--- src/rtl/vga_sincronizacion_if.sv ---
// vga_sincronizacion_if
// Bundles the VGA timing outputs that the sync generator drives towards the
// painter and the monitor pins.
//   master : driven by vga_sincronizacion
//   slave  : consumed by the painter / monitor connector
// Signals:
//   X, Y         current pixel coordinates (10 bits each)
//   HS, VS       active-low sync pulses
//   VIDEO_ON     (X,Y) lies in the visible area
//   PIXEL_TICK   one-CLK strobe per pixel period
//   FRAME_START  one-CLK strobe when the counters land on (0,0)
//   FRAME_CNT    8-bit frame counter, only with VGA_FRAME_COUNT_EN defined
interface vga_sincronizacion_if;
    logic [9:0] X;
    logic [9:0] Y;
    logic       HS;
    logic       VS;
    logic       VIDEO_ON;
    logic       PIXEL_TICK;
    logic       FRAME_START;
`ifdef VGA_FRAME_COUNT_EN
    logic [7:0] FRAME_CNT;
`endif

    modport master (
        output X, Y, HS, VS, VIDEO_ON, PIXEL_TICK, FRAME_START
`ifdef VGA_FRAME_COUNT_EN
        , output FRAME_CNT
`endif
    );

    modport slave (
        input X, Y, HS, VS, VIDEO_ON, PIXEL_TICK, FRAME_START
`ifdef VGA_FRAME_COUNT_EN
        , input FRAME_CNT
`endif
    );
endinterface

--- src/rtl/vga_sincronizacion.sv ---
// vga_sincronizacion
// 640x480 @ 60 Hz VGA timing generator. A clock divider produces the pixel
// tick; cascaded horizontal/vertical counters produce X/Y, and HS, VS and
// VIDEO_ON are registered from the next-state counter values so they line up
// with X/Y exactly.
// Ports:
//   CLK      system clock (only clock)
//   RESET_N  asynchronous active-low reset
//   vga      timing outputs (vga_sincronizacion_if.master)
// Optional feature: define VGA_FRAME_COUNT_EN to compile in the 8-bit
// FRAME_CNT register, incremented on every frame start.
module vga_sincronizacion #(
    parameter int unsigned DIV    = 4,
    parameter int unsigned H_VIS  = 640,
    parameter int unsigned H_FP   = 16,
    parameter int unsigned H_SYNC = 96,
    parameter int unsigned H_BP   = 48,
    parameter int unsigned V_VIS  = 480,
    parameter int unsigned V_FP   = 10,
    parameter int unsigned V_SYNC = 2,
    parameter int unsigned V_BP   = 33
) (
    input  logic                 CLK,
    input  logic                 RESET_N,
    vga_sincronizacion_if.master vga
);
    localparam int unsigned H_TOTAL = H_VIS + H_FP + H_SYNC + H_BP;
    localparam int unsigned V_TOTAL = V_VIS + V_FP + V_SYNC + V_BP;
    localparam int unsigned DIV_W   = (DIV > 1) ? $clog2(DIV) : 1;

    localparam logic [DIV_W-1:0] DIV_LAST = DIV_W'(DIV - 1);
    localparam logic [9:0] H_LAST   = 10'(H_TOTAL - 1);
    localparam logic [9:0] V_LAST   = 10'(V_TOTAL - 1);
    localparam logic [9:0] H_VIS_W  = 10'(H_VIS);
    localparam logic [9:0] V_VIS_W  = 10'(V_VIS);
    localparam logic [9:0] HS_START = 10'(H_VIS + H_FP);
    localparam logic [9:0] HS_END   = 10'(H_VIS + H_FP + H_SYNC);
    localparam logic [9:0] VS_START = 10'(V_VIS + V_FP);
    localparam logic [9:0] VS_END   = 10'(V_VIS + V_FP + V_SYNC);

    logic [DIV_W-1:0] divCnt, divNext;
    logic [9:0]       xCnt, xNext;
    logic [9:0]       yCnt, yNext;
    logic             hsReg, hsNext;
    logic             vsReg, vsNext;
    logic             videoReg, videoNext;
    logic             frameStartReg, frameStartNext;
    logic             pixelTick;

    // Gating with RESET_N keeps the tick low during reset even when DIV = 1,
    // where the divider always sits at its last value.
    assign pixelTick = RESET_N && (divCnt == DIV_LAST);

    always_comb begin
        divNext        = pixelTick ? '0 : divCnt + DIV_W'(1);
        xNext          = xCnt;
        yNext          = yCnt;
        frameStartNext = 1'b0;
        if (pixelTick) begin
            if (xCnt == H_LAST) begin
                xNext = '0;
                if (yCnt == V_LAST) begin
                    yNext          = '0;
                    frameStartNext = 1'b1;
                end else begin
                    yNext = yCnt + 10'd1;
                end
            end else begin
                xNext = xCnt + 10'd1;
            end
        end
        // Decoded from next-state values so the registered flags match X/Y.
        hsNext    = !((xNext >= HS_START) && (xNext < HS_END));
        vsNext    = !((yNext >= VS_START) && (yNext < VS_END));
        videoNext = (xNext < H_VIS_W) && (yNext < V_VIS_W);
    end

    always_ff @(posedge CLK or negedge RESET_N) begin
        if (!RESET_N) begin
            divCnt        <= '0;
            xCnt          <= '0;
            yCnt          <= '0;
            hsReg         <= 1'b1;
            vsReg         <= 1'b1;
            videoReg      <= 1'b1;
            frameStartReg <= 1'b0;
        end else begin
            divCnt        <= divNext;
            xCnt          <= xNext;
            yCnt          <= yNext;
            hsReg         <= hsNext;
            vsReg         <= vsNext;
            videoReg      <= videoNext;
            frameStartReg <= frameStartNext;
        end
    end

`ifdef VGA_FRAME_COUNT_EN
    logic [7:0] frameCnt;

    always_ff @(posedge CLK or negedge RESET_N) begin
        if (!RESET_N) begin
            frameCnt <= '0;
        end else if (frameStartNext) begin
            frameCnt <= frameCnt + 8'd1;
        end
    end

    assign vga.FRAME_CNT = frameCnt;
`endif

    assign vga.X           = xCnt;
    assign vga.Y           = yCnt;
    assign vga.HS          = hsReg;
    assign vga.VS          = vsReg;
    assign vga.VIDEO_ON    = videoReg;
    assign vga.PIXEL_TICK  = pixelTick;
    assign vga.FRAME_START = frameStartReg;
endmodule

--- src/flat_wrapper.sv ---
// flat-port wrapper written by rule: the top's interface ports become plain ports
module vga_sincronizacion_flat 
#(
    parameter int unsigned DIV    = 4,
    parameter int unsigned H_VIS  = 640,
    parameter int unsigned H_FP   = 16,
    parameter int unsigned H_SYNC = 96,
    parameter int unsigned H_BP   = 48,
    parameter int unsigned V_VIS  = 480,
    parameter int unsigned V_FP   = 10,
    parameter int unsigned V_SYNC = 2,
    parameter int unsigned V_BP   = 33
)
  (CLK, RESET_N, vga_X, vga_Y, vga_HS, vga_VS, vga_VIDEO_ON, vga_PIXEL_TICK, vga_FRAME_START);
  vga_sincronizacion_if vga_i ();
  input  logic CLK;
  input  logic RESET_N;
  output wire logic [$bits(vga_i.X)-1:0] vga_X;
  output wire logic [$bits(vga_i.Y)-1:0] vga_Y;
  output wire logic [$bits(vga_i.HS)-1:0] vga_HS;
  output wire logic [$bits(vga_i.VS)-1:0] vga_VS;
  output wire logic [$bits(vga_i.VIDEO_ON)-1:0] vga_VIDEO_ON;
  output wire logic [$bits(vga_i.PIXEL_TICK)-1:0] vga_PIXEL_TICK;
  output wire logic [$bits(vga_i.FRAME_START)-1:0] vga_FRAME_START;
  assign vga_X = vga_i.X;
  assign vga_Y = vga_i.Y;
  assign vga_HS = vga_i.HS;
  assign vga_VS = vga_i.VS;
  assign vga_VIDEO_ON = vga_i.VIDEO_ON;
  assign vga_PIXEL_TICK = vga_i.PIXEL_TICK;
  assign vga_FRAME_START = vga_i.FRAME_START;
  vga_sincronizacion #(.DIV(DIV), .H_VIS(H_VIS), .H_FP(H_FP), .H_SYNC(H_SYNC), .H_BP(H_BP), .V_VIS(V_VIS), .V_FP(V_FP), .V_SYNC(V_SYNC), .V_BP(V_BP)) u_core (.CLK(CLK), .RESET_N(RESET_N), .vga(vga_i));
endmodule
--- config.mk ---
export PLATFORM = asap7
export DESIGN_NAME = vga_sincronizacion_flat
export DESIGN_NICKNAME = d
export VERILOG_FILES = /design/src/rtl/vga_sincronizacion_if.sv /design/src/rtl/vga_sincronizacion.sv /design/src/flat_wrapper.sv
export SDC_FILE = /design/constraint.sdc
export NUM_CORES = 1
export LEC_CHECK = 0
export ABC_CLOCK_PERIOD_IN_PS = 580
export BUFFER_PORTS_ARGS = -buffer_cell BUFx2_ASAP7_75t_R
export CAP_MARGIN = 20
export CORE_ASPECT_RATIO = 0.9
export CORE_UTILIZATION = 35
export CORNER = WC
export CTS_BUF_LIST = BUFx4_ASAP7_75t_R BUFx8_ASAP7_75t_R
export DETAILED_ROUTE_END_ITERATION = 10
export PLACE_DENSITY = 0.64
export SETUP_SLACK_MARGIN = 10.0
export SYNTH_ARGS = -nofsm -noshare
export SYNTH_HDL_FRONTEND = slang
export SYNTH_SLANG_ARGS = --single-unit
--- constraint.sdc ---
# times in ps, capacitances in fF
create_clock -name CLK -period 580 [get_ports CLK]
set_clock_uncertainty 20 [all_clocks]
set_input_delay 29 -clock CLK [delete_from_list [all_inputs] [get_ports CLK]]
set_output_delay 29 -clock CLK [all_outputs]
set_load 2 [all_outputs]
Word-level counts from Yosys, hierarchy flattened. Index checks and enable logic that the tools add are counted.

Output and inout port bits: 25. Input bits: 2. Register bits after elaboration: 26. Logic and storage cells: 34.

Order comparisons: 6. Add/sub/neg operators: 3. Equal/unequal tests: 3. Reductions and logical operators: 6. Mux-type cells: 9.

Operator list (count): 10-bit 2-to-1 mux (5); 10-bit by 1-bit adder with 10-bit output, second input constant (2); 10-bit == test, second input constant (2); 10-bit less-than comparator, second input constant (2); 10-bit by 9-bit less-than comparator with 1-bit output, second input constant (2); 10-bit greater-or-equal comparator, second input constant (1); 10-bit by 9-bit greater-or-equal comparator with 1-bit output, second input constant (1); 1-bit logical AND (4); 1-bit 2-to-1 mux (3); 2-bit by 1-bit adder with 2-bit output, second input constant (1); 2-bit == test, second input constant (1); 1-bit zero test (2); 2-bit 2-to-1 mux (1).

Longest topological paths before layout. Gate-level depths: netlist of the first run.

Depth in word-level cells: 7. Mapped depth: 6. Gate-level depth less buffers: 5.

Worst setup path before layout of the first run. Ideal clock, no wire load.

Kind: register to register. From: register u_core.xCnt[0] (netlist: u_core.vga.X[0]). To: register u_core.vsReg (netlist: u_core.vga.VS). Path buffers: 1. Clock period less this slack: 476.6 ps. Arrival time: 442.4 ps. Data required time: 545.8 ps. Slack: 103.4 ps. Stages on the path, launching flop included: 7. Cell sequence: DFFASRHQNx1 OR2x4 OR5x1 BUFx3 OA31x2 OR4x2 OR4x2.

Longest elaborated chain between the ends: 6.

RTL lines: start, declared (line vga_sincronizacion.sv:42) `logic [9:0] xCnt, xNext;`; start signal, assigned (line vga_sincronizacion.sv:89) `xCnt <= xNext;`; 10-bit == test * (line vga_sincronizacion.sv:60) `if (xCnt == H_LAST) begin`; 10-bit 2-to-1 mux * (line vga_sincronizacion.sv:60); 10-bit 2-to-1 mux * (line vga_sincronizacion.sv:59) `if (pixelTick) begin`; 10-bit by 9-bit greater-or-equal comparator with 1-bit output or 10-bit by 9-bit less-than comparator with 1-bit output (tied branches) (line vga_sincronizacion.sv:74) `vsNext = !((yNext >= VS_START) && (yNext < VS_END));`; 1-bit logical AND * (line vga_sincronizacion.sv:74); 1-bit zero test * (line vga_sincronizacion.sv:74); via u_core.vsNext (line vga_sincronizacion.sv:45) `logic vsReg, vsNext;`; end signal, assigned (line vga_sincronizacion.sv:92) `vsReg <= vsNext;`; end, declared (line vga_sincronizacion.sv:45).

Mark *: on every way through the listed nets, which the timed path passes. The rest lies on a longest branch.

Worst setup path in the final report of the first run.
From: register u_core.xCnt[0] (netlist: u_core.vga.X[0]). To: register u_core.yCnt[2] (netlist: u_core.vga.Y[2]).

Longest elaborated chain between the ends: 3.

RTL lines: 10-bit == test (line vga_sincronizacion.sv:60); 10-bit 2-to-1 mux (line vga_sincronizacion.sv:60); 10-bit 2-to-1 mux (line vga_sincronizacion.sv:59); via u_core.yNext[2] (line vga_sincronizacion.sv:43) `logic [9:0] yCnt, yNext;`; end signal, assigned (line vga_sincronizacion.sv:90) `yCnt <= yNext;`; end, declared (line vga_sincronizacion.sv:43).

The timed path passes the listed nets, and every way through them passes these cells.

==> results.toml, run 1 <==
[yosys]
synthFlopType = "DFFASRHQNx1"
synth.avg_cell_area_um2 = 0.145
ys_ff_latch = 26
synth_cells = 153
seq_area_frac_synth = 0.445
yosysWarnings = 1
synth_area_leaders = "DFFASRHQNx1 44%, XNOR2x2 8.7%, INVx1 5.5%"
netlist.area_leader.share = 0.445
synthArstFlopShare = 1.00
synth.cell_area_um2 = 22.2
ys_types = 31
yosys.area.top_type = "DFFASRHQNx1"

[drt]
drt-m2-wl_um = 178
wire_per_inst_um = 1.62
highest_layer = "M5"
route.m3.wl_um = 196
routed_wl_um = 425
drtAntennaViolNets = 0
drt_first_pass_iters = 2
vias = 1555
drc = 0
dr_wl_m4_um = 34
viasPerCell = 5.91
first_iter_violations = 36

[clock_network]
cts_made_buffers = 3
cts.repair.resized = 0
clock-root-buffer = "BUFx4"
clkSinkCount = 26
path_clk_slew_ps = 40
cts_tree = "done"
htreeDepth = 1
cts.path.max_buffers = 2
clk-insertion-delay-late_ps = 77

[worst_setup_path]
rrSetupSlack_ps = 78
crit_type = "register to register"
cp.arrival_ps = 533
endpoint_kind = "register"
start_kind = "register"
crit_required_ps = 611
path_max_fanout = 9

[layout]
final_cells = 263
area_growth_syn_to_layout_pct = 21.9
final_nets = 213
drive_gt1_frac = 0.364
layout_common_cells = "32 x BUFx2, 28 x INVx1, 26 x DFFASRHQNx1, 26 x TIEHIx1"
fin_area_um2 = 27.0
antenna_cells = 0
final_common_cell = "BUFx2"

[power]
p_leak_nw = 265
p_per_area_nw_per_um2 = 3780
ir_drop_mv = 0.858
power_mw = 0.102

[sta]
fin_setup_tns_ps = 0
slew_headroom = 0.563
finalMaxSlewViolations = 0
rsz0062_at_grt = "no"
setup_viol = 0
finalCritPeriodShare = 0.866
max_freq_ghz = 1.99
period_minus_slack_ps = 502
finalHoldViolCount = 0
worst_pin_slew_ps = 140

[floorplan]
die_area_um2 = 99.2
ios = 27
die-height_um = 9.55
row_count = 27
die_x_um = 10.4
coreArea_um2 = 60.6
start_util = 0.366

[job]
drv_cap = 0

[placed_design]
place_inst = 257
dpl_cell_area_um2 = 26.5
place.gp.congestion = 0.519
io_buffers = 26
dp_hpwl_um = 328

[grt]
overflow = 0
grt_use_total = 0.0542
grt_pass1_vias = 1419
grt_max_degree = 21
grt_pass1_wl_um = 678

[run_status]
outcome = "completed"

[hold_path]
hp-class = "primary input to asynchronous set/reset pin"
## timing repair
action,4_1_cts,5_1_grt
hold endpoints to repair,6,0
hold buffers,3,0
endpoints found under the setup margin,0,0
setup buffers,0,0
## sequential cells by signal, indices dropped and copies added, names as in the netlist
| name | cells |
|---|---|
| u_core.vga.FRAME_START | 1 |
| u_core.vga.X | 10 |
| u_core.divCnt | 2 |
| u_core.vga.HS | 1 |
| u_core.vga.VIDEO_ON | 1 |
| u_core.vga.Y | 10 |
| u_core.vga.VS | 1 |
## layout make-up
type / instances / area [um^2]
sequential: 26 / 9.86
inverter: 30 / 1.34
multi-input combinational: 92 / 10.5
clock buffer: 3 / 0.306
tap: 54 / 1.57
tie: 26 / 1.14
timing repair buffer: 32 / 2.33
fill: 325 / 33.6
## metal layers
| metal | vias up | global-route usage |
|---|---|---|
| M7 | - | 0 |
| M6 | 0 | 0 |
| M5 | 0 | 0.0206 |
| M4 | 18 | 0.0150 |
| M3 | 91 | 0.0983 |
| M2 | 850 | 0.131 |
| M1 | 596 | - |
## report_power, final
part / internal (mW) / switching [mW]
clock network: 0.00738 / 0.0118
logic: 0.0164 / 0.0183
registers: 0.0423 / 0.00574
## final timing paths
check	to	from	cells past startpoint
worst max-delay path	u_core.vga.Y[2]	u_core.vga.X[0]	5
worst min-delay path	u_core.vga.X[2]	RESET_N	4
worst max register to register	u_core.vga.Y[2]	u_core.vga.X[0]	5
worst min register to register	u_core.divCnt[0]	u_core.divCnt[0]	0
max in group asynchronous	u_core.vga.HS	RESET_N	4
min in group CLK	u_core.vga.X[1]	RESET_N	5
## Yosys cell counts (all sizes together), types with 2 or more instances
cell type  number
INV            30
DFFASRHQN      26
NOR2           12
XNOR2          12
OR3            10
OR2             9
AND4            8
OR4             7
AND3            6
AND2            5
BUF             4
OA31            4
OR5             4
AO21            3
NAND2           3
AND5            2
## cell families (layout without fill, tap and decap cells)
| group | count (synthesis) | after routing | synth area share |
|---|---|---|---|
| and+or+nand+nor | 67 | 67 | 0.295 |
| buffers and inverters | 34 | 65 | 0.0809 |
| DFF | 26 | 26 | 0.445 |
| xor gates and xnor gates | 13 | 13 | 0.0941 |
| AOI/OAI and AO/OA | 12 | 12 | 0.0829 |
| other | 1 | 26 | 0.00197 |
## metrics by stage
stage / hold WS (ps) / worst slack (ps) / utilization
floorplan: -33.8 / 103 / -
global placement: 18.6 / 86.4 / 0.437
detailed placement: 18.6 / 82.5 / 0.437
CTS: 10.1 / 79.1 / 0.446
global route: 10.4 / 70.2 / 0.446
finish: 10.2 / 77.6 / 0.446
## worst max-delay path, cell delays in order, from the launching register on
cell	delay, ps
DFFASRHQNx1	110
OR2x4	60
OR5x1	115
OR5x2	96
XNOR2x2	46
AND2x2	27
No activity file was read; power rests on OpenSTA's default activity.
==> run 2: changes to the inputs <==
Settings changed: CELL_PAD_IN_SITES_DETAIL_PLACEMENT set to 1, CELL_PAD_IN_SITES_GLOBAL_PLACEMENT set to 2, PLACE_DENSITY 0.64 to 0.84.
==> results.toml, run 2 (same netlist as run 1, synthesis figures left out) <==
[floorplan]
coreArea_um2 = 60.6
ios = 27
die_x_um = 10.4
die_area_um2 = 99.2
start_util = 0.366
row_count = 27
die-height_um = 9.55

[clock_network]
clock-root-buffer = "BUFx4"
cts_made_buffers = 3
clk-insertion-delay-late_ps = 78
htreeDepth = 1
cts_tree = "done"
clkSinkCount = 26
path_clk_slew_ps = 41
cts.path.max_buffers = 2
cts.repair.resized = 0

[drt]
routed_wl_um = 439
wire_per_inst_um = 1.66
drc = 0
vias = 1543
drt_first_pass_iters = 3
drtAntennaViolNets = 0
viasPerCell = 5.84
first_iter_violations = 19

[sta]
finalCritPeriodShare = 0.872
finalMaxSlewViolations = 0
finalHoldViolCount = 0
worst_pin_slew_ps = 144
rsz0062_at_grt = "no"
slew_headroom = 0.551
final.setup.worst_slack_ps = 74.0
max_freq_ghz = 1.98
fin_setup_tns_ps = 0
period_minus_slack_ps = 506
hold_slack_ps = 8.05
setup_viol = 0

[placed_design]
place.gp.congestion = 0.526
place_ws_ps = 79.0
dp_hpwl_um = 343
io_buffers = 26
place_inst = 257

[worst_setup_path]
crit_required_ps = 633
path_max_fanout = 9
crit_type = "register to register"
endpoint_kind = "register"
reg2reg_to = "u_core.vga.VS"
rrSetupSlack_ps = 74
reg2reg_depth = 5
r2r_start = "u_core.vga.X[0]"
cp.arrival_ps = 559
start_kind = "register"

[job]
drv_cap = 0

[layout]
antenna_cells = 0
layout_common_cells = "32 x BUFx2, 28 x INVx1, 26 x DFFASRHQNx1, 26 x TIEHIx1"
area_growth_syn_to_layout_pct = 22.7
final_common_cell = "BUFx2"
drive_gt1_frac = 0.367
final_nets = 213
final_cells = 264

[power]
p_leak_nw = 268
p_per_area_nw_per_um2 = 3930
ir_drop_mv = 1.21

[grt]
grt_pass1_vias = 1503
grt_max_degree = 21
grt_pass1_wl_um = 719
overflow = 0
grt_use_total = 0.0568

[run_status]
outcome = "completed"

[hold_path]
hp-class = "primary input to asynchronous set/reset pin"
==> run 2: cell count changes in the layout (fill, tap and decap cells not counted) <==
| cell | before | now |
|---|---|---|
| BUFx8 | 0 | 1 |
==> run 2: worst max-delay path by stage <==
stage / end / cells past startpoint / from / slack [ps]
2_1_floorplan: u_core.vga.VS / 6 / u_core.vga.X[0] / 103
3_3_place_gp: u_core.vga.VS / 5 / u_core.vga.X[0] / 87
3_5_place_dp: u_core.vga.VS / 5 / u_core.vga.X[0] / 79
4_1_cts: u_core.vga.VS / 5 / u_core.vga.X[0] / 74
5_1_grt: u_core.vga.VS / 5 / u_core.vga.X[0] / 67
6_report: u_core.vga.VS / 5 / u_core.vga.X[0] / 74
==> run 2: power by group <==
part	leakage [nW]	internal, mW	total [mW]	switching [mW]
clock network	8.25	0.0119	0.0240	0.0122
logic	193	0.0164	0.0347	0.0180
registers	67.2	0.0423	0.0481	0.00577
total	268	0.0706	0.107	0.0360
==> run 2: layout make-up <==
| type | count | area (um^2) |
|---|---|---|
| fill | 409 | 33.4 |
| multi-input combinational | 92 | 10.5 |
| sequential | 26 | 9.86 |
| timing repair buffer | 32 | 2.33 |
| tap | 54 | 1.57 |
| inverter | 30 | 1.34 |
| tie | 26 | 1.14 |
| clock buffer | 4 | 0.481 |
==> run 2: what timing repair did <==
item | 4_1_cts | 5_1_grt
hold endpoints to repair | 6 | 0
hold buffers | 3 | 0
setup buffers | 0 | 0
==> run 2: through the flow <==
step	area [um^2]	util	power, mW
5_1_grt	27.2	0.449	0.111
4_1_cts	27.2	0.449	0.108
3_5_place_dp	26.5	0.437	0.0838
3_3_place_gp	26.5	0.437	0.0836
2_1_floorplan	23.3	-	0.0750
6_report	27.2	0.449	0.107
==> run 2: critical path, stage by stage, from the launching register on <==
cell	delay, ps
DFFASRHQNx1	112
OR2x4	61
OR5x1	115
OA31x2	53
OR4x2	69
OR4x2	70
==> run 2: routing by layer <==
metal / track usage / wire length (um) / part of all wire
M7: 0 / 0 / 0
M6: 0 / 0 / 0
M5: 0.0136 / 14 / 0.032
M4: 0.0194 / 24 / 0.055
M3: 0.110 / 203 / 0.46
M2: 0.133 / 196 / 0.45
